This design was run with a modified .lib file in place of the original IHP SG13G2 PDK's. Gate delays, capacitances and power were changed (see the excerpt below), so these are not the results of the original IHP SG13G2. The PDK's .lef, .gds and wire RC files are unchanged.

**config.mk**
```make
export PLATFORM = ihp-sg13g2
export DESIGN_NAME = uart_core
export DESIGN_NICKNAME = d
export VERILOG_FILES = /design/src/rtl/uart_pkg.sv /design/src/rtl/uart_baud_gen.sv /design/src/rtl/uart_core.sv
export SDC_FILE = /design/constraint.sdc
export NUM_CORES = 1
export LEC_CHECK = 0
export ABC_CLOCK_PERIOD_IN_PS = 4550
export BUFFER_PORTS_ARGS = -buffer_cell sg13g2_buf_1
export CAP_MARGIN = 30
export CORE_MARGIN = 20
export CORE_UTILIZATION = 35
export CTS_BUF_LIST = sg13g2_buf_8 sg13g2_buf_16
export DETAILED_ROUTE_END_ITERATION = 10
export LIB_FILES = /design/modified/sg13g2_stdcell_typ_1p20V_25C.lib
export MAX_ROUTING_LAYER = Metal4
export PLACE_DENSITY = 0.57
export SYNTH_ARGS = -nofsm -noshare
export SYNTH_HDL_FRONTEND = slang
export SYNTH_SLANG_ARGS = --single-unit
```
**constraint.sdc**
```tcl
create_clock -name clk -period 4.55 [get_ports clk]
set_input_delay 0.6825 -clock clk [delete_from_list [all_inputs] [get_ports clk]]
set_output_delay 0.6825 -clock clk [all_outputs]
set_load 0.05 [all_outputs]
```
**src/rtl/uart_pkg.sv**
```systemverilog
// Shared types and helpers for the UART core.
package uart_pkg;

    typedef enum logic [2:0] {
        RX_IDLE,
        RX_START,
        RX_DATA,
`ifdef UART_PARITY_EN
        RX_PARITY,
`endif
        RX_STOP
    } rx_state_e;

    typedef enum logic [2:0] {
        TX_IDLE,
        TX_START,
        TX_DATA,
`ifdef UART_PARITY_EN
        TX_PARITY,
`endif
        TX_STOP
    } tx_state_e;

    function automatic int default_div(input int clk_hz, input int baud, input int os);
        return clk_hz / (baud * os);
    endfunction

endpackage

```
**src/rtl/uart_baud_gen.sv**
```systemverilog
// Baud tick generator: one-clock tick every D clocks, D = baud_div or default.
module uart_baud_gen #(
    parameter int DIV_W       = 16,
    parameter int DEFAULT_DIV = 27
) (
    input  logic             clk,
    input  logic             rst_n,
    input  logic [DIV_W-1:0] baud_div,
    output logic             tick
);

    localparam logic [DIV_W-1:0] ONE = DIV_W'(1);

    logic [DIV_W-1:0] div_eff;
    logic [DIV_W-1:0] div_last;
    logic [DIV_W-1:0] cnt_q, cnt_d;

    // >= rather than == so a shrinking divisor cannot strand the counter
    always_comb begin
        div_eff  = (baud_div == '0) ? DIV_W'(DEFAULT_DIV) : baud_div;
        div_last = div_eff - ONE;
        tick     = (cnt_q == div_last);
        cnt_d    = (cnt_q >= div_last) ? '0 : cnt_q + ONE;
    end

    always_ff @(posedge clk or negedge rst_n) begin
        if (!rst_n) cnt_q <= '0;
        else        cnt_q <= cnt_d;
    end

endmodule

```
**src/rtl/uart_core.sv**
```systemverilog
// UART core: oversampling RX and TX with valid/ready handshakes.
// Define UART_PARITY_EN to add a parity bit (parity_odd selects odd).
module uart_core
    import uart_pkg::*;
#(
    parameter int CLOCK_FREQ = 50_000_000,
    parameter int BAUD       = 115200,
    parameter int DBIT       = 8,
    parameter int OVERSAMPLE = 16,
    parameter int DIV_W      = 16
) (
    input  logic             clk,
    input  logic             rst_n,
    input  logic [DIV_W-1:0] baud_div,
    input  logic             parity_odd,
    input  logic             rx,
    output logic [DBIT-1:0]  rx_data,
    output logic             rx_valid,
    input  logic             rx_ready,
    output logic             rx_frame_err,
    output logic             rx_parity_err,
    output logic             rx_overrun,
    input  logic             tx_valid,
    output logic             tx_ready,
    input  logic [DBIT-1:0]  tx_data,
    output logic             tx,
    output logic             tx_done
);

    localparam int DEFAULT_DIV = default_div(CLOCK_FREQ, BAUD, OVERSAMPLE);
    localparam int OS_W  = $clog2(OVERSAMPLE);
    localparam int BIT_W = $clog2(DBIT);
    localparam logic [OS_W-1:0]  OS_LAST  = OS_W'(OVERSAMPLE - 1);
    localparam logic [OS_W-1:0]  OS_MID   = OS_W'(OVERSAMPLE / 2 - 1);
    localparam logic [OS_W-1:0]  OS_ONE   = OS_W'(1);
    localparam logic [BIT_W-1:0] BIT_LAST = BIT_W'(DBIT - 1);
    localparam logic [BIT_W-1:0] BIT_ONE  = BIT_W'(1);

    logic tick;

    uart_baud_gen #(
        .DIV_W       (DIV_W),
        .DEFAULT_DIV (DEFAULT_DIV)
    ) u_baud (
        .clk      (clk),
        .rst_n    (rst_n),
        .baud_div (baud_div),
        .tick     (tick)
    );

    logic [1:0]       sync_q;
    logic             rx_s;
    rx_state_e        rx_state_q, rx_state_d;
    logic [OS_W-1:0]  rx_os_q, rx_os_d;
    logic [BIT_W-1:0] rx_bit_q, rx_bit_d;
    logic [DBIT-1:0]  rx_sh_q, rx_sh_d;
    logic             rx_arm_q, rx_arm_d;
    logic [DBIT-1:0]  rx_data_q, rx_data_d;
    logic             rx_valid_q, rx_valid_d;
    logic             rx_ferr_q, rx_ferr_d;
    logic             rx_perr_q, rx_perr_d;
    logic             rx_ovr_q, rx_ovr_d;
    logic             rx_end;
    logic             frame_perr;

    tx_state_e        tx_state_q, tx_state_d;
    logic [OS_W-1:0]  tx_os_q, tx_os_d;
    logic [BIT_W-1:0] tx_bit_q, tx_bit_d;
    logic [DBIT-1:0]  tx_sh_q, tx_sh_d;
    logic             tx_go_q, tx_go_d;
    logic             tx_q, tx_d;
    logic             tx_done_q, tx_done_d;

`ifdef UART_PARITY_EN
    logic rx_pchk_q, rx_pchk_d;
    logic tx_par_q, tx_par_d;
    assign frame_perr = rx_pchk_q;
`else
    logic unused_parity;
    assign unused_parity = parity_odd;
    assign frame_perr    = 1'b0;
`endif

    assign rx_s = sync_q[1];

    always_comb begin
        rx_state_d = rx_state_q;
        rx_os_d    = rx_os_q;
        rx_bit_d   = rx_bit_q;
        rx_sh_d    = rx_sh_q;
        rx_arm_d   = rx_arm_q;
        rx_data_d  = rx_data_q;
        rx_valid_d = rx_valid_q;
        rx_ferr_d  = rx_ferr_q;
        rx_perr_d  = rx_perr_q;
        rx_ovr_d   = 1'b0;
        rx_end     = 1'b0;
`ifdef UART_PARITY_EN
        rx_pchk_d  = rx_pchk_q;
`endif
        if (rx_valid_q && rx_ready) begin
            rx_valid_d = 1'b0;
            rx_ferr_d  = 1'b0;
            rx_perr_d  = 1'b0;
        end
        unique case (rx_state_q)
            RX_IDLE: begin
                rx_os_d  = '0;
                rx_bit_d = '0;
`ifdef UART_PARITY_EN
                rx_pchk_d = 1'b0;
`endif
                // a held-low line (break) must go high before re-arming
                if (rx_s)          rx_arm_d   = 1'b1;
                else if (rx_arm_q) rx_state_d = RX_START;
            end
            RX_START: if (tick) begin
                if (rx_os_q == OS_MID) begin
                    rx_os_d    = '0;
                    rx_state_d = rx_s ? RX_IDLE : RX_DATA;
                end else begin
                    rx_os_d = rx_os_q + OS_ONE;
                end
            end
            RX_DATA: if (tick) begin
                if (rx_os_q == OS_LAST) begin
                    rx_os_d  = '0;
                    rx_sh_d  = {rx_s, rx_sh_q[DBIT-1:1]};
                    rx_bit_d = rx_bit_q + BIT_ONE;
                    if (rx_bit_q == BIT_LAST) begin
`ifdef UART_PARITY_EN
                        rx_state_d = RX_PARITY;
`else
                        rx_state_d = RX_STOP;
`endif
                    end
                end else begin
                    rx_os_d = rx_os_q + OS_ONE;
                end
            end
`ifdef UART_PARITY_EN
            RX_PARITY: if (tick) begin
                if (rx_os_q == OS_LAST) begin
                    rx_os_d    = '0;
                    rx_pchk_d  = rx_s ^ (^rx_sh_q) ^ parity_odd;
                    rx_state_d = RX_STOP;
                end else begin
                    rx_os_d = rx_os_q + OS_ONE;
                end
            end
`endif
            RX_STOP: if (tick) begin
                if (rx_os_q == OS_LAST) begin
                    rx_os_d    = '0;
                    rx_end     = 1'b1;
                    rx_state_d = RX_IDLE;
                    if (!rx_s) rx_arm_d = 1'b0;
                end else begin
                    rx_os_d = rx_os_q + OS_ONE;
                end
            end
            default: rx_state_d = RX_IDLE;
        endcase
        if (rx_end) begin
            if (rx_valid_q) begin
                rx_ovr_d = 1'b1;
            end else begin
                rx_data_d  = rx_sh_q;
                rx_ferr_d  = ~rx_s;
                rx_perr_d  = frame_perr;
                rx_valid_d = 1'b1;
            end
        end
    end

    always_comb begin
        tx_state_d = tx_state_q;
        tx_os_d    = tx_os_q;
        tx_bit_d   = tx_bit_q;
        tx_sh_d    = tx_sh_q;
        tx_go_d    = tx_go_q;
        tx_done_d  = 1'b0;
`ifdef UART_PARITY_EN
        tx_par_d   = tx_par_q;
`endif
        unique case (tx_state_q)
            TX_IDLE: if (tx_valid) begin
                tx_sh_d    = tx_data;
                tx_os_d    = '0;
                tx_bit_d   = '0;
                tx_go_d    = 1'b0;
`ifdef UART_PARITY_EN
                tx_par_d   = (^tx_data) ^ parity_odd;
`endif
                tx_state_d = TX_START;
            end
            TX_START: if (tick) begin
                // line stays high until the first tick after acceptance
                if (!tx_go_q) begin
                    tx_go_d = 1'b1;
                    tx_os_d = '0;
                end else if (tx_os_q == OS_LAST) begin
                    tx_os_d    = '0;
                    tx_state_d = TX_DATA;
                end else begin
                    tx_os_d = tx_os_q + OS_ONE;
                end
            end
            TX_DATA: if (tick) begin
                if (tx_os_q == OS_LAST) begin
                    tx_os_d  = '0;
                    tx_sh_d  = {1'b0, tx_sh_q[DBIT-1:1]};
                    tx_bit_d = tx_bit_q + BIT_ONE;
                    if (tx_bit_q == BIT_LAST) begin
`ifdef UART_PARITY_EN
                        tx_state_d = TX_PARITY;
`else
                        tx_state_d = TX_STOP;
`endif
                    end
                end else begin
                    tx_os_d = tx_os_q + OS_ONE;
                end
            end
`ifdef UART_PARITY_EN
            TX_PARITY: if (tick) begin
                if (tx_os_q == OS_LAST) begin
                    tx_os_d    = '0;
                    tx_state_d = TX_STOP;
                end else begin
                    tx_os_d = tx_os_q + OS_ONE;
                end
            end
`endif
            TX_STOP: if (tick) begin
                if (tx_os_q == OS_LAST) begin
                    tx_os_d    = '0;
                    tx_done_d  = 1'b1;
                    tx_state_d = TX_IDLE;
                end else begin
                    tx_os_d = tx_os_q + OS_ONE;
                end
            end
            default: tx_state_d = TX_IDLE;
        endcase
        unique case (tx_state_d)
            TX_START:  tx_d = ~tx_go_d;
            TX_DATA:   tx_d = tx_sh_d[0];
`ifdef UART_PARITY_EN
            TX_PARITY: tx_d = tx_par_d;
`endif
            default:   tx_d = 1'b1;
        endcase
    end

    always_ff @(posedge clk or negedge rst_n) begin
        if (!rst_n) begin
            sync_q     <= 2'b11;
            rx_state_q <= RX_IDLE;
            rx_os_q    <= '0;
            rx_bit_q   <= '0;
            rx_sh_q    <= '0;
            rx_arm_q   <= 1'b1;
            rx_data_q  <= '0;
            rx_valid_q <= 1'b0;
            rx_ferr_q  <= 1'b0;
            rx_perr_q  <= 1'b0;
            rx_ovr_q   <= 1'b0;
            tx_state_q <= TX_IDLE;
            tx_os_q    <= '0;
            tx_bit_q   <= '0;
            tx_sh_q    <= '0;
            tx_go_q    <= 1'b0;
            tx_q       <= 1'b1;
            tx_done_q  <= 1'b0;
        end else begin
            sync_q     <= {sync_q[0], rx};
            rx_state_q <= rx_state_d;
            rx_os_q    <= rx_os_d;
            rx_bit_q   <= rx_bit_d;
            rx_sh_q    <= rx_sh_d;
            rx_arm_q   <= rx_arm_d;
            rx_data_q  <= rx_data_d;
            rx_valid_q <= rx_valid_d;
            rx_ferr_q  <= rx_ferr_d;
            rx_perr_q  <= rx_perr_d;
            rx_ovr_q   <= rx_ovr_d;
            tx_state_q <= tx_state_d;
            tx_os_q    <= tx_os_d;
            tx_bit_q   <= tx_bit_d;
            tx_sh_q    <= tx_sh_d;
            tx_go_q    <= tx_go_d;
            tx_q       <= tx_d;
            tx_done_q  <= tx_done_d;
        end
    end

`ifdef UART_PARITY_EN
    always_ff @(posedge clk or negedge rst_n) begin
        if (!rst_n) begin
            rx_pchk_q <= 1'b0;
            tx_par_q  <= 1'b0;
        end else begin
            rx_pchk_q <= rx_pchk_d;
            tx_par_q  <= tx_par_d;
        end
    end
`endif

    assign rx_data       = rx_data_q;
    assign rx_valid      = rx_valid_q;
    assign rx_frame_err  = rx_ferr_q;
    assign rx_parity_err = rx_perr_q;
    assign rx_overrun    = rx_ovr_q;
    assign tx_ready      = (tx_state_q == TX_IDLE);
    assign tx            = tx_q;
    assign tx_done       = tx_done_q;

endmodule

```
**ihp-sg13g2_excerpts/config.mk**
```make
# Excerpt of ihp-sg13g2/config.mk
# The design's config.mk overrides what is set with ?=.
export DONT_USE_CELLS += \
sg13g2_lgcp_1 \
sg13g2_sighold \
sg13g2_slgcp_1 \
sg13g2_dfrbp_2
export CORE_MARGIN ?= 17.5
export PLACE_DENSITY ?= 0.65
export MIN_ROUTING_LAYER    ?= Metal2
export MAX_ROUTING_LAYER    ?= Metal5
```
**ihp-sg13g2_excerpts/tech.lef**
```lef
# Excerpt of ihp-sg13g2/lef/sg13g2_tech.lef
LAYER Metal1
  TYPE ROUTING ;
  DIRECTION HORIZONTAL ;
  PITCH 0.42 ;
  WIDTH 0.16 ;
END Metal1
LAYER Metal2
  TYPE ROUTING ;
  DIRECTION VERTICAL ;
  PITCH 0.48 ;
  WIDTH 0.20 ;
END Metal2
LAYER Metal3
  TYPE ROUTING ;
  DIRECTION HORIZONTAL ;
  PITCH 0.42 ;
  WIDTH 0.20 ;
END Metal3
LAYER Metal4
  TYPE ROUTING ;
  DIRECTION VERTICAL ;
  PITCH 0.48 ;
  WIDTH 0.20 ;
END Metal4
LAYER Metal5
  TYPE ROUTING ;
  DIRECTION HORIZONTAL ;
  PITCH 0.42 ;
  WIDTH 0.20 ;
END Metal5
# Excerpt of ihp-sg13g2/lef/sg13g2_stdcell.lef
SITE CoreSite
  CLASS CORE ;
  SIZE 0.48 BY 3.78 ;
END CoreSite
```
**ihp-sg13g2_excerpts/setRC.tcl**
```tcl
# Excerpt of ihp-sg13g2/setRC.tcl
# Resistance in kohm and capacitance in pF, per um of wire. Final timing uses extracted values instead.
set_layer_rc -layer Metal2 -resistance 2.53519E-03 -capacitance 1.69121E-04
set_layer_rc -layer Metal3 -resistance 1.54329E-03 -capacitance 1.82832E-04
set_layer_rc -layer Metal4 -resistance 6.31424E-04 -capacitance 1.66454E-04
set_layer_rc -layer Metal5 -resistance 6.84051E-04 -capacitance 8.57431E-05
set_wire_rc -signal -resistance 2.07259E-03 -capacitance 1.73072E-04
set_wire_rc -clock -resistance 2.48603E-03 -capacitance 1.44812E-04
```
**ihp-sg13g2_excerpts/modified/cells.lib**
```liberty
/* modified .lib: these are not the original PDK's values */
/* An excerpt, not the whole library; the values are the modified ones that the flow read. It holds,
   for a selection of cell families, the type with the most instances after synthesis. It also
   covers part of the worst setup path after layout. Some of that path's arcs have their delay
   table, with only the index points near the path's slews and loads. Of an arc's conditions, only
   those that set its delay on the path are kept. The other tables are samples, cut to their first
   index points. Everything else is left out. */
/* /design/modified/sg13g2_stdcell_typ_1p20V_25C.lib (modified) */
library (sg13g2_stdcell_typ_1p20V_25C) {
  delay_model : table_lookup;
  capacitive_load_unit (1,pf);
  leakage_power_unit : "1pW";
  time_unit : "1ns";
  voltage_unit : "1V";
  input_threshold_pct_fall : 50;
  input_threshold_pct_rise : 50;
  nom_voltage : 1.2;
  output_threshold_pct_fall : 50;
  output_threshold_pct_rise : 50;
  slew_lower_threshold_pct_fall : 20;
  slew_lower_threshold_pct_rise : 20;
  slew_upper_threshold_pct_fall : 80;
  slew_upper_threshold_pct_rise : 80;
  power_lut_template (POWER_7x7ds1) {
    variable_1 : input_transition_time;
    variable_2 : total_output_net_capacitance;
  }
  lu_table_template (TIMING_DELAY_7x7ds1) {
    variable_1 : input_net_transition;
    variable_2 : total_output_net_capacitance;
  }
  power_lut_template (passive_POWER_7x1ds1) {
    variable_1 : input_transition_time;
  }
  cell (sg13g2_a21oi_1) {
    area : 9.072;
    cell_leakage_power : 69.831;
    pin (Y) {
      direction : "output";
      function : "!((A1*A2)+B1)";
      timing () {
        related_pin : "A1";
        timing_sense : negative_unate;
        timing_type : combinational;
        cell_rise (TIMING_DELAY_7x7ds1) {
          index_1 ("0.0186, 0.0966");
          index_2 ("0.001, 0.0234");
          values ( \
            "0.0511321, 0.194786", \
            "0.0791861, 0.230167" \
          );
        }
      }
    }
    pin (A1) {
      direction : "input";
      capacitance : 0.00268239;
    }
    pin (A2) {
      direction : "input";
      capacitance : 0.00271405;
    }
    pin (B1) {
      direction : "input";
      capacitance : 0.00256168;
    }
  }
  cell (sg13g2_and2_1) {
    area : 9.072;
    cell_leakage_power : 118.345;
    pin (X) {
      direction : "output";
      function : "(A*B)";
    }
    pin (A) {
      direction : "input";
      capacitance : 0.00200862;
    }
    pin (B) {
      direction : "input";
      capacitance : 0.00200353;
    }
  }
  cell (sg13g2_and3_1) {
    area : 12.7008;
    pin (X) {
      direction : "output";
      function : "(A*B*C)";
      timing () {
        related_pin : "B";
        timing_sense : positive_unate;
        timing_type : combinational;
        cell_fall (TIMING_DELAY_7x7ds1) {
          index_1 ("0.0186, 0.0966");
          index_2 ("0.001, 0.0234, 0.039");
          values ( \
            "0.0781327, 0.146727, 0.188679", \
            "0.121973, 0.191814, 0.233803" \
          );
        }
      }
    }
    pin (A) {
      direction : "input";
      capacitance : 0.00200322;
    }
    pin (B) {
      direction : "input";
      capacitance : 0.00198638;
    }
    pin (C) {
      direction : "input";
      capacitance : 0.00199276;
    }
  }
  cell (sg13g2_buf_1) {
    area : 7.2576;
    cell_leakage_power : 77.2219;
    pin (X) {
      direction : "output";
      function : "A";
      timing () {
        related_pin : "A";
        timing_sense : positive_unate;
        timing_type : combinational;
        cell_rise (TIMING_DELAY_7x7ds1) {
          index_1 ("0.0186, 0.0966, 0.174, 0.3294");
          index_2 ("0.0234, 0.039, 0.0648");
          values ( \
            "0.08418, 0.11599, 0.168498", \
            "0.108936, 0.140799, 0.193224", \
            "0.124669, 0.15647, 0.208984", \
            "0.147974, 0.179716, 0.231992" \
          );
        }
      }
    }
    pin (A) {
      direction : "input";
      capacitance : 0.00199178;
    }
  }
  cell (sg13g2_dfrbpq_1) {
    area : 48.9888;
    cell_leakage_power : 479.885;
    pin (Q) {
      direction : "output";
      function : "IQ";
      timing () {
        related_pin : "CLK";
        timing_sense : non_unate;
        timing_type : rising_edge;
        cell_rise (TIMING_DELAY_7x7ds1) {
          index_1 ("0.0186, 0.0966, 0.174");
          index_2 ("0.001, 0.0234");
          values ( \
            "0.107855, 0.152874", \
            "0.133779, 0.179194", \
            "0.151491, 0.196822" \
          );
        }
      }
    }
    pin (CLK) {
      direction : "input";
      capacitance : 0.00246502;
      internal_power () {
        rise_power (passive_POWER_7x1ds1) {
          index_1 ("0.0186, 0.0966, 0.174");
          values ( \
            "0.0134771, 0.0130058, 0.013038" \
          );
        }
      }
    }
    pin (D) {
      direction : "input";
      capacitance : 0.00126346;
    }
    pin (RESET_B) {
      direction : "input";
      capacitance : 0.00452713;
    }
    ff (IQ,IQN) {
      clear : "RESET_B'";
      clocked_on : "CLK";
      next_state : "D";
    }
  }
  cell (sg13g2_inv_1) {
    area : 5.4432;
    cell_leakage_power : 56.0728;
    pin (Y) {
      direction : "output";
      function : "!(A)";
      timing () {
        related_pin : "A";
        timing_sense : negative_unate;
        timing_type : combinational;
        cell_rise (TIMING_DELAY_7x7ds1) {
          index_1 ("0.0186, 0.0966, 0.174");
          index_2 ("0.001, 0.0234");
          values ( \
            "0.0166574, 0.0687665", \
            "0.0322651, 0.103177", \
            "0.040062, 0.130434" \
          );
        }
      }
    }
    pin (A) {
      direction : "input";
      capacitance : 0.00206456;
    }
  }
  cell (sg13g2_mux2_1) {
    area : 18.144;
    cell_leakage_power : 275.9;
    pin (X) {
      direction : "output";
      function : "(!S*A0)+(S*A1)";
      timing () {
        related_pin : "S";
        timing_sense : negative_unate;
        timing_type : combinational;
        when : "(A0 * !A1)";
        cell_fall (TIMING_DELAY_7x7ds1) {
          index_1 ("0.0966, 0.174");
          index_2 ("0.001, 0.0234");
          values ( \
            "0.201231, 0.278456", \
            "0.226121, 0.303209" \
          );
        }
      }
      internal_power () {
        related_pin : "S";
        rise_power (POWER_7x7ds1) {
          index_1 ("0.0186, 0.0966");
          index_2 ("0.001, 0.0234, 0.039");
          values ( \
            "0.00744295, 0.00775504, 0.00777759", \
            "0.00736805, 0.00766432, 0.00771221" \
          );
        }
      }
    }
    pin (A0) {
      direction : "input";
      capacitance : 0.00211322;
    }
    pin (A1) {
      direction : "input";
      capacitance : 0.0021923;
    }
    pin (S) {
      direction : "input";
      capacitance : 0.00383824;
    }
  }
  cell (sg13g2_nand2_1) {
    area : 7.2576;
    cell_leakage_power : 60.1217;
    pin (Y) {
      direction : "output";
      function : "!(A*B)";
    }
    pin (A) {
      direction : "input";
      capacitance : 0.00225103;
    }
    pin (B) {
      direction : "input";
      capacitance : 0.00232293;
    }
  }
  cell (sg13g2_nand4_1) {
    area : 10.8864;
    pin (Y) {
      direction : "output";
      function : "!(A*B*C*D)";
      timing () {
        related_pin : "D";
        timing_sense : negative_unate;
        timing_type : combinational;
        cell_fall (TIMING_DELAY_7x7ds1) {
          index_1 ("0.0966, 0.174, 0.3294, 0.6408");
          index_2 ("0.001, 0.0234");
          values ( \
            "0.140344, 0.374081", \
            "0.163185, 0.404332", \
            "0.196712, 0.456679", \
            "0.242048, 0.544866" \
          );
        }
      }
    }
    pin (A) {
      direction : "input";
      capacitance : 0.0022394;
    }
    pin (B) {
      direction : "input";
      capacitance : 0.00234807;
    }
    pin (C) {
      direction : "input";
      capacitance : 0.00236267;
    }
    pin (D) {
      direction : "input";
      capacitance : 0.00233949;
    }
  }
  cell (sg13g2_nor2_1) {
    area : 7.2576;
    cell_leakage_power : 67.9973;
    pin (Y) {
      direction : "output";
      function : "!(A+B)";
    }
    pin (A) {
      direction : "input";
      capacitance : 0.00212848;
    }
    pin (B) {
      direction : "input";
      capacitance : 0.00204334;
    }
  }
  cell (sg13g2_nor4_1) {
    area : 10.8864;
    pin (Y) {
      direction : "output";
      function : "!(A+B+C+D)";
      timing () {
        related_pin : "A";
        timing_sense : negative_unate;
        timing_type : combinational;
        cell_rise (TIMING_DELAY_7x7ds1) {
          index_1 ("0.0186, 0.0966");
          index_2 ("0.001, 0.0234");
          values ( \
            "0.139044, 0.459122", \
            "0.169393, 0.490408" \
          );
        }
      }
    }
    pin (A) {
      direction : "input";
      capacitance : 0.00209072;
    }
    pin (B) {
      direction : "input";
      capacitance : 0.0021021;
    }
    pin (C) {
      direction : "input";
      capacitance : 0.00208063;
    }
    pin (D) {
      direction : "input";
      capacitance : 0.00198281;
    }
  }
  cell (sg13g2_o21ai_1) {
    area : 9.072;
    cell_leakage_power : 84.8488;
    pin (Y) {
      direction : "output";
      function : "!((A1+A2)*B1)";
      timing () {
        related_pin : "A1";
        timing_sense : negative_unate;
        timing_type : combinational;
        cell_rise (TIMING_DELAY_7x7ds1) {
          index_1 ("0.0186, 0.0966, 0.174");
          index_2 ("0.001, 0.0234");
          values ( \
            "0.062831, 0.210209", \
            "0.0896274, 0.24067", \
            "0.107051, 0.266739" \
          );
        }
      }
      internal_power () {
        related_pin : "B1";
        rise_power (POWER_7x7ds1) {
          index_1 ("0.0186, 0.0966");
          index_2 ("0.001, 0.0234, 0.039");
          values ( \
            "0.00245112, 0.00319442, 0.00318338", \
            "0.00222914, 0.00285281, 0.00290921" \
          );
        }
      }
    }
    pin (A1) {
      direction : "input";
      capacitance : 0.0032704;
    }
    pin (A2) {
      direction : "input";
      capacitance : 0.00324038;
    }
    pin (B1) {
      direction : "input";
      capacitance : 0.00311334;
    }
  }
  cell (sg13g2_or4_1) {
    area : 14.5152;
    cell_leakage_power : 84.3941;
    pin (X) {
      direction : "output";
      function : "(A+B+C+D)";
      timing () {
        related_pin : "A";
        timing_sense : positive_unate;
        timing_type : combinational;
        cell_rise (TIMING_DELAY_7x7ds1) {
          index_1 ("0.0186, 0.0966, 0.174");
          index_2 ("0.001, 0.0234, 0.039");
          values ( \
            "0.066199, 0.134447, 0.177748", \
            "0.108417, 0.176516, 0.219832", \
            "0.137591, 0.2069, 0.250058" \
          );
        }
      }
    }
    pin (A) {
      direction : "input";
      capacitance : 0.00261373;
    }
    pin (B) {
      direction : "input";
      capacitance : 0.00252212;
    }
    pin (C) {
      direction : "input";
      capacitance : 0.00248903;
    }
    pin (D) {
      direction : "input";
      capacitance : 0.00240611;
    }
  }
  cell (sg13g2_xnor2_1) {
    area : 14.5152;
    cell_leakage_power : 212.296;
    pin (Y) {
      direction : "output";
      function : "!(A^B)";
      timing () {
        related_pin : "A";
        timing_sense : non_unate;
        timing_type : combinational;
        cell_rise (TIMING_DELAY_7x7ds1) {
          index_1 ("0.0186, 0.0966, 0.174");
          index_2 ("0.001, 0.0234, 0.039");
          values ( \
            "0.0380773, 0.13049, 0.193443", \
            "0.0573565, 0.153008, 0.216215", \
            "0.069333, 0.172457, 0.23621" \
          );
        }
      }
    }
    pin (A) {
      direction : "input";
      capacitance : 0.00427256;
    }
    pin (B) {
      direction : "input";
      capacitance : 0.00386712;
    }
  }
}
```
(results with the modified .lib)
[Use of the excerpt's cells after synthesis]
Cells by type
  dfrbpq_1: count 68, area 3331.2 µm²
  o21ai_1: count 61, area 553.4 µm²
  nor2_1: count 48, area 348.4 µm²
  inv_1: count 42, area 228.6 µm²
  buf_1: count 41, area 297.6 µm²
  nand2_1: count 36, area 261.3 µm²
  mux2_1: count 25, area 453.6 µm²
  a21oi_1: count 20, area 181.4 µm²
  xnor2_1: count 19, area 275.8 µm²
  nand4_1: count 14, area 152.4 µm²
  and2_1: count 12, area 108.9 µm²
  nor4_1: count 7, area 76.2 µm²
  or4_1: count 6, area 87.1 µm²
  and3_1: count 6, area 76.2 µm²
  other types (18): count 128, area 1458.2 µm²
  all cells: count 533, area 7890.2 µm²

[Worst setup path after layout, arc by arc]
Extracted parasitics: loads include the wires, and delays are computed at the effective capacitance, not at the whole load.
Launch
  kind: input -> register
  input arrival: 0.6825 ns
Arc by arc
  buf_1: timing arc A -> X, transitions fall -> fall, input wire delay 0.0000 ns, input transition 0.0001 ns, fanout 5, load capacitance 0.0190 pF, cell delay 0.0647 ns, output arrival 0.7473 ns
  nor4_1: timing arc A -> Y, transitions fall -> rise, input wire delay 0.0001 ns, input transition 0.0485 ns, fanout 5, load capacitance 0.0228 pF, cell delay 0.4628 ns, output arrival 1.2101 ns
  nand4_1: timing arc D -> Y, transitions rise -> fall, input wire delay 0.0003 ns, input transition 0.5086 ns, fanout 1, load capacitance 0.0029 pF, cell delay 0.2474 ns, output arrival 1.4578 ns
  buf_1: timing arc A -> X, transitions fall -> fall, input wire delay 0.0000 ns, input transition 0.1488 ns, fanout 6, load capacitance 0.0226 pF, cell delay 0.1125 ns, output arrival 1.5703 ns
  and3_1: timing arc B -> X, transitions fall -> fall, input wire delay 0.0003 ns, input transition 0.0579 ns, fanout 1, load capacitance 0.0075 pF, cell delay 0.1202 ns, output arrival 1.6908 ns
  nor4_2: timing arc A -> Y, transitions fall -> rise, input wire delay 0.0001 ns, input transition 0.0419 ns, fanout 2, load capacitance 0.0081 pF, cell delay 0.1940 ns, output arrival 1.8850 ns
  nand4_1: timing arc D -> Y, transitions rise -> fall, input wire delay 0.0001 ns, input transition 0.1572 ns, fanout 4, load capacitance 0.0159 pF, cell delay 0.3177 ns, output arrival 2.2028 ns
  nor4_2: timing arc B -> Y, transitions fall -> rise, input wire delay 0.0002 ns, input transition 0.2653 ns, fanout 1, load capacitance 0.0032 pF, cell delay 0.2104 ns, output arrival 2.4134 ns
  buf_1: timing arc A -> X, transitions rise -> rise, input wire delay 0.0000 ns, input transition 0.1487 ns, fanout 7, load capacitance 0.0340 pF, cell delay 0.1408 ns, output arrival 2.5542 ns
  nand4_1: timing arc C -> Y, transitions rise -> fall, input wire delay 0.0008 ns, input transition 0.1057 ns, fanout 1, load capacitance 0.0034 pF, cell delay 0.1637 ns, output arrival 2.7188 ns
  buf_1: timing arc A -> X, transitions fall -> fall, input wire delay 0.0000 ns, input transition 0.1038 ns, fanout 4, load capacitance 0.0152 pF, cell delay 0.0900 ns, output arrival 2.8087 ns
  nor2_1: timing arc B -> Y, transitions fall -> rise, input wire delay 0.0002 ns, input transition 0.0416 ns, fanout 2, load capacitance 0.0067 pF, cell delay 0.0924 ns, output arrival 2.9013 ns
  buf_1: timing arc A -> X, transitions rise -> rise, input wire delay 0.0000 ns, input transition 0.0894 ns, fanout 8, load capacitance 0.0433 pF, cell delay 0.1468 ns, output arrival 3.0482 ns
  mux2_1: timing arc S -> X, transitions rise -> fall, input wire delay 0.0006 ns, input transition 0.1325 ns, fanout 1, load capacitance 0.0044 pF, cell delay 0.2246 ns, output arrival 3.2733 ns
End of the path
  arrival: 3.2734 ns
  data required time: 4.6499 ns
  setup slack: 1.3766 ns

(results with the modified .lib)
==> summary.txt <==
Global route
  • Initial antenna violation count: 0
  • Remaining global-route overflow: 0
  • First-pass GRT wire length: 24000 um
  • GRT Resource Usage Total: 7.680%
  • Largest net degree at the start of global routing: 17
  • Number of global-route vias before repair: between 3000 and 4000

Final layout
  • Synthesis-to-layout area growth: 12.67%
  • Nets: between 600 and 700
  • Share of layout cells above drive strength 1: 4.561%
  • # diodes: 0
  • Number of fill cells: 1385

CTS
  • Clock root buffer: buf_8
  • Num CTS Buffers: 17
  • Post-CTS setup buffers: 0
  • PostCTS Resize Cnt: 0
  • CTS tree: built
  • H-tree depth: 4
  • Clock transition at the registers of the reported paths: 0.02 ns
  • Cts hold-fix bufs: 0
  • Skew-Pair Late Insertion Delay: 0.19 ns
  • Clk sinks: 68
  • Max clock buf depth: 2

Pwr
  • Switching Fraction: between 10% and 20%
  • Internal power: approximately 1700 uW
  • Clock power frac: 34.6%
  • Seq pwr share: 54.8%
  • Leakage power: 0.6271 uW
  • PD cells: 224.1 nW/um^2
  • Switch Pwr: approximately 340 uW
  • Worst vdd ir: 1.322 mV
  • Comb power frac: 10.5%

Worst setup path
  • Crit path buf inv count: 5
  • Critical-path cell with the highest stage delay: nor4_1
  • Crit-path leading delay family: simple AND/OR/NAND/NOR gates
  • Startpoint types: input port
  • Critical Path Most Common Cell: buf_1
  • Arr. time, crit path: 3.27 ns
  • Req. time, crit path: 4.65 ns
  • Crit-path cells: buf_1, nor4_1, nand4_1, buf_1, and3_1, nor4_2, nand4_1, nor4_2, buf_1, nand4_1, buf_1, nor2_1, buf_1, mux2_1
  • Worst setup EP type: flip-flop
  • Critical path class: input port to flip-flop
  • Max incr delay on CP: 0.46 ns
  • Crit-path max FO: 8

Drt
  • # DRC: 0
  • Detail-routed via count per cell: around 6.3
  • DR pass1 iterations: 4
  • Number of vias in the routed layout: 3716
  • Total wire length: between 10000 and 15000 um
  • Routed len/inst: roughly 23 um
  • DRT iter0 DRCs: 198
  • ANT nets after route: 0

Yosys
  • Post-Syn Instances: 533
  • Yosys top cell by area: dfrbpq_1
  • Count of cell types in the netlist: 32
  • Commonest cells post-synth: 68 x dfrbpq_1, 61 x o21ai_1, 48 x nor2_1
  • Total number of yosys warnings: 1
  • Syn avg cell area: 14.80 sq um
  • Most frequent cell after synthesis: dfrbpq_1
  • Net Count, Synth: 563
  • Post-synth top flop: dfrbpq_1
  • Post-synthesis register bit count: 68
  • Post-synth top area share: 42.22%
  • Synth Cell Area: 7891 sq um
  • Post-synthesis sequential area ratio: 42.22%
  • Synth area leaders: dfrbpq_1 42%, o21ai_1 7.0%, mux2_1 5.7%

Floorplan
  • Tap cells: 0
  • # IOs: 45
  • # rows: 39
  • Chip Width: 190.2 um
  • Chip height: ~190 um
  • Core box area: 22080 sq um
  • Die area: 36160 sq um
  • Initial Utilization: 35.74%

STA
  • RSZ-0062 raised after global routing: no
  • Hold Slack: 0.1306 ns
  • Worst Skew: around 0.0091 ns
  • Pins Over Slew Limit: 0
  • Tmin final: 3.173 ns
  • Worst slew margin: around four fifths
  • Fin crit share: between 60% and 70%
  • Final setup TNS: 0 ns
  • Hold Violations, Final: 0
  • Achievable frequency: 315.1 MHz
  • Finish-stage setup viols: 0
  • Worst-margin pin slew: 0.5086 ns
  • Pins over their fanout limit: 1

Place
  • GP Congestion: 0.5831
  • I/O Buffers: 43
  • Hpwl dp: 10790 um

Run
  • Maxcap violations: 0

Status
  • Status: complete, but fails checks
  • Failing checks: fanout limit

Worst hold path
  • Hold Crit Class: flip-flop to flip-flop
==> layer usage <==
metal | wire (um) | global-route usage [%] | vias to the layer above
Metal1 | - | - | 2006
Metal2 | 7830 | 14.71 | 1620
Metal3 | 5726 | 8.177 | 90
Metal4 | 304 | 0 | 0
Metal5 | 0 | - | -
==> logic make-up after synthesis <==
logic type             count (synthesis)  share of synthesized area, %
AND/OR/NAND/NOR                      214                         25.76
multiplexers                          25                         5.749
flip-flops                            68                         42.22
AO/OA/AOI/OAI                        112                         14.13
XOR/XNOR                              24                         4.415
buffers and inverters                 90                         7.727
==> layout make-up <==
class                      count  area, sq um  area share, %
clock inverter                12        65.32         0.7347
multi-input combinational    375         3950          44.43
sequential                    68         3331          37.47
timing repair buffer          78        566.1          6.367
inverter                      42        228.6          2.571
clock buffer                  17        749.3          8.429
==> power by group through the flow <==
stage | registers (uW) | clock network (uW) | logic, uW
floorplan | 1080 | 0 | 175
global placement | 1100 | 0 | 200
detailed placement | 1100 | 0 | 208
CTS | 1090 | 703 | 209
global route | 1100 | 731 | 239
finish | 1090 | 690 | 210
==> path summary, 6_finish.rpt <==
path                       depth (start not counted)  slack [ns]         end       startpoint
setup / recovery                                  14        1.38  rx_data[3]      baud_div[0]
hold / removal                                     0        0.13   sync_q[1]        sync_q[0]
setup reg to reg                                  12        2.29  rx_data[3]  u_baud.cnt_q[3]
hold reg to reg                                    0        0.13   sync_q[1]        sync_q[0]
max in group asynchronous                          5        3.26  rx_sh_q[4]            rst_n
min in group asynchronous                          1        0.68  tx_sh_q[6]            rst_n
==> cell usage in the layout, fill, tap and decap left out, types with 6 or more instances in the layout <==
master	Yosys	routed
and3_1	6	6
nand4_1	14	14
a21oi_1	20	20
xnor2_1	19	19
nor3_1	9	9
nor4_1	7	7
nor2_1	48	48
a22oi_1	16	16
nor4_2	6	6
o21ai_1	61	61
nor2b_1	9	9
nand2b_1	12	12
buf_16	0	16
or2_1	6	6
and2_1	12	12
mux2_1	25	25
or4_1	6	6
inv_1	42	54
a21o_1	6	6
dfrbpq_1	68	68
nand2_1	36	36
nand3_1	26	26
a221oi_1	9	9
or3_1	6	6
buf_1	41	78
==> registers in the layout (all words and copies together), names as in the netlist <==
signal,cells
tx_go_q,1
rx_frame_err,1
rx_data,8
tx_os_q,4
rx_state_q,2
rx_sh_q,8
tx_sh_q,8
sync_q,2
rx_os_q,4
rx_valid,1
u_baud.cnt_q,16
tx_done,1
rx_overrun,1
tx_bit_q,3
rx_parity_err,1
rx_bit_q,3
tx,1
rx_arm_q,1
tx_state_q,2
==> per-stage QoR <==
stage | instances | power [uW] | instance area [sq um] | utilization (%) | setup WS [ns]
3_3_place_gp | 563 | 1297 | 8076 | 36.58 | 1.170
2_1_floorplan | 533 | 1250 | 7891 | - | 1.772
4_1_cts | 592 | 2006 | 8891 | 40.27 | 1.334
5_1_grt | 592 | 2069 | 8891 | 40.27 | 0.9541
3_5_place_dp | 563 | 1307 | 8076 | 36.58 | 1.152
6_report | 592 | 1992 | 8891 | 40.27 | 1.377
==> worst register-to-register path, stage by stage (launching register included) <==
cell	delay, ns
dfrbpq_1	0.14
nor2b_1	0.19
and4_1	0.22
o21ai_1	0.06
a221oi_1	0.19
nand3_1	0.35
nor4_2	0.17
buf_1	0.14
nand4_1	0.16
buf_1	0.09
nor2_1	0.09
buf_1	0.15
mux2_1	0.23
No activity file was read; power rests on OpenSTA's default activity.
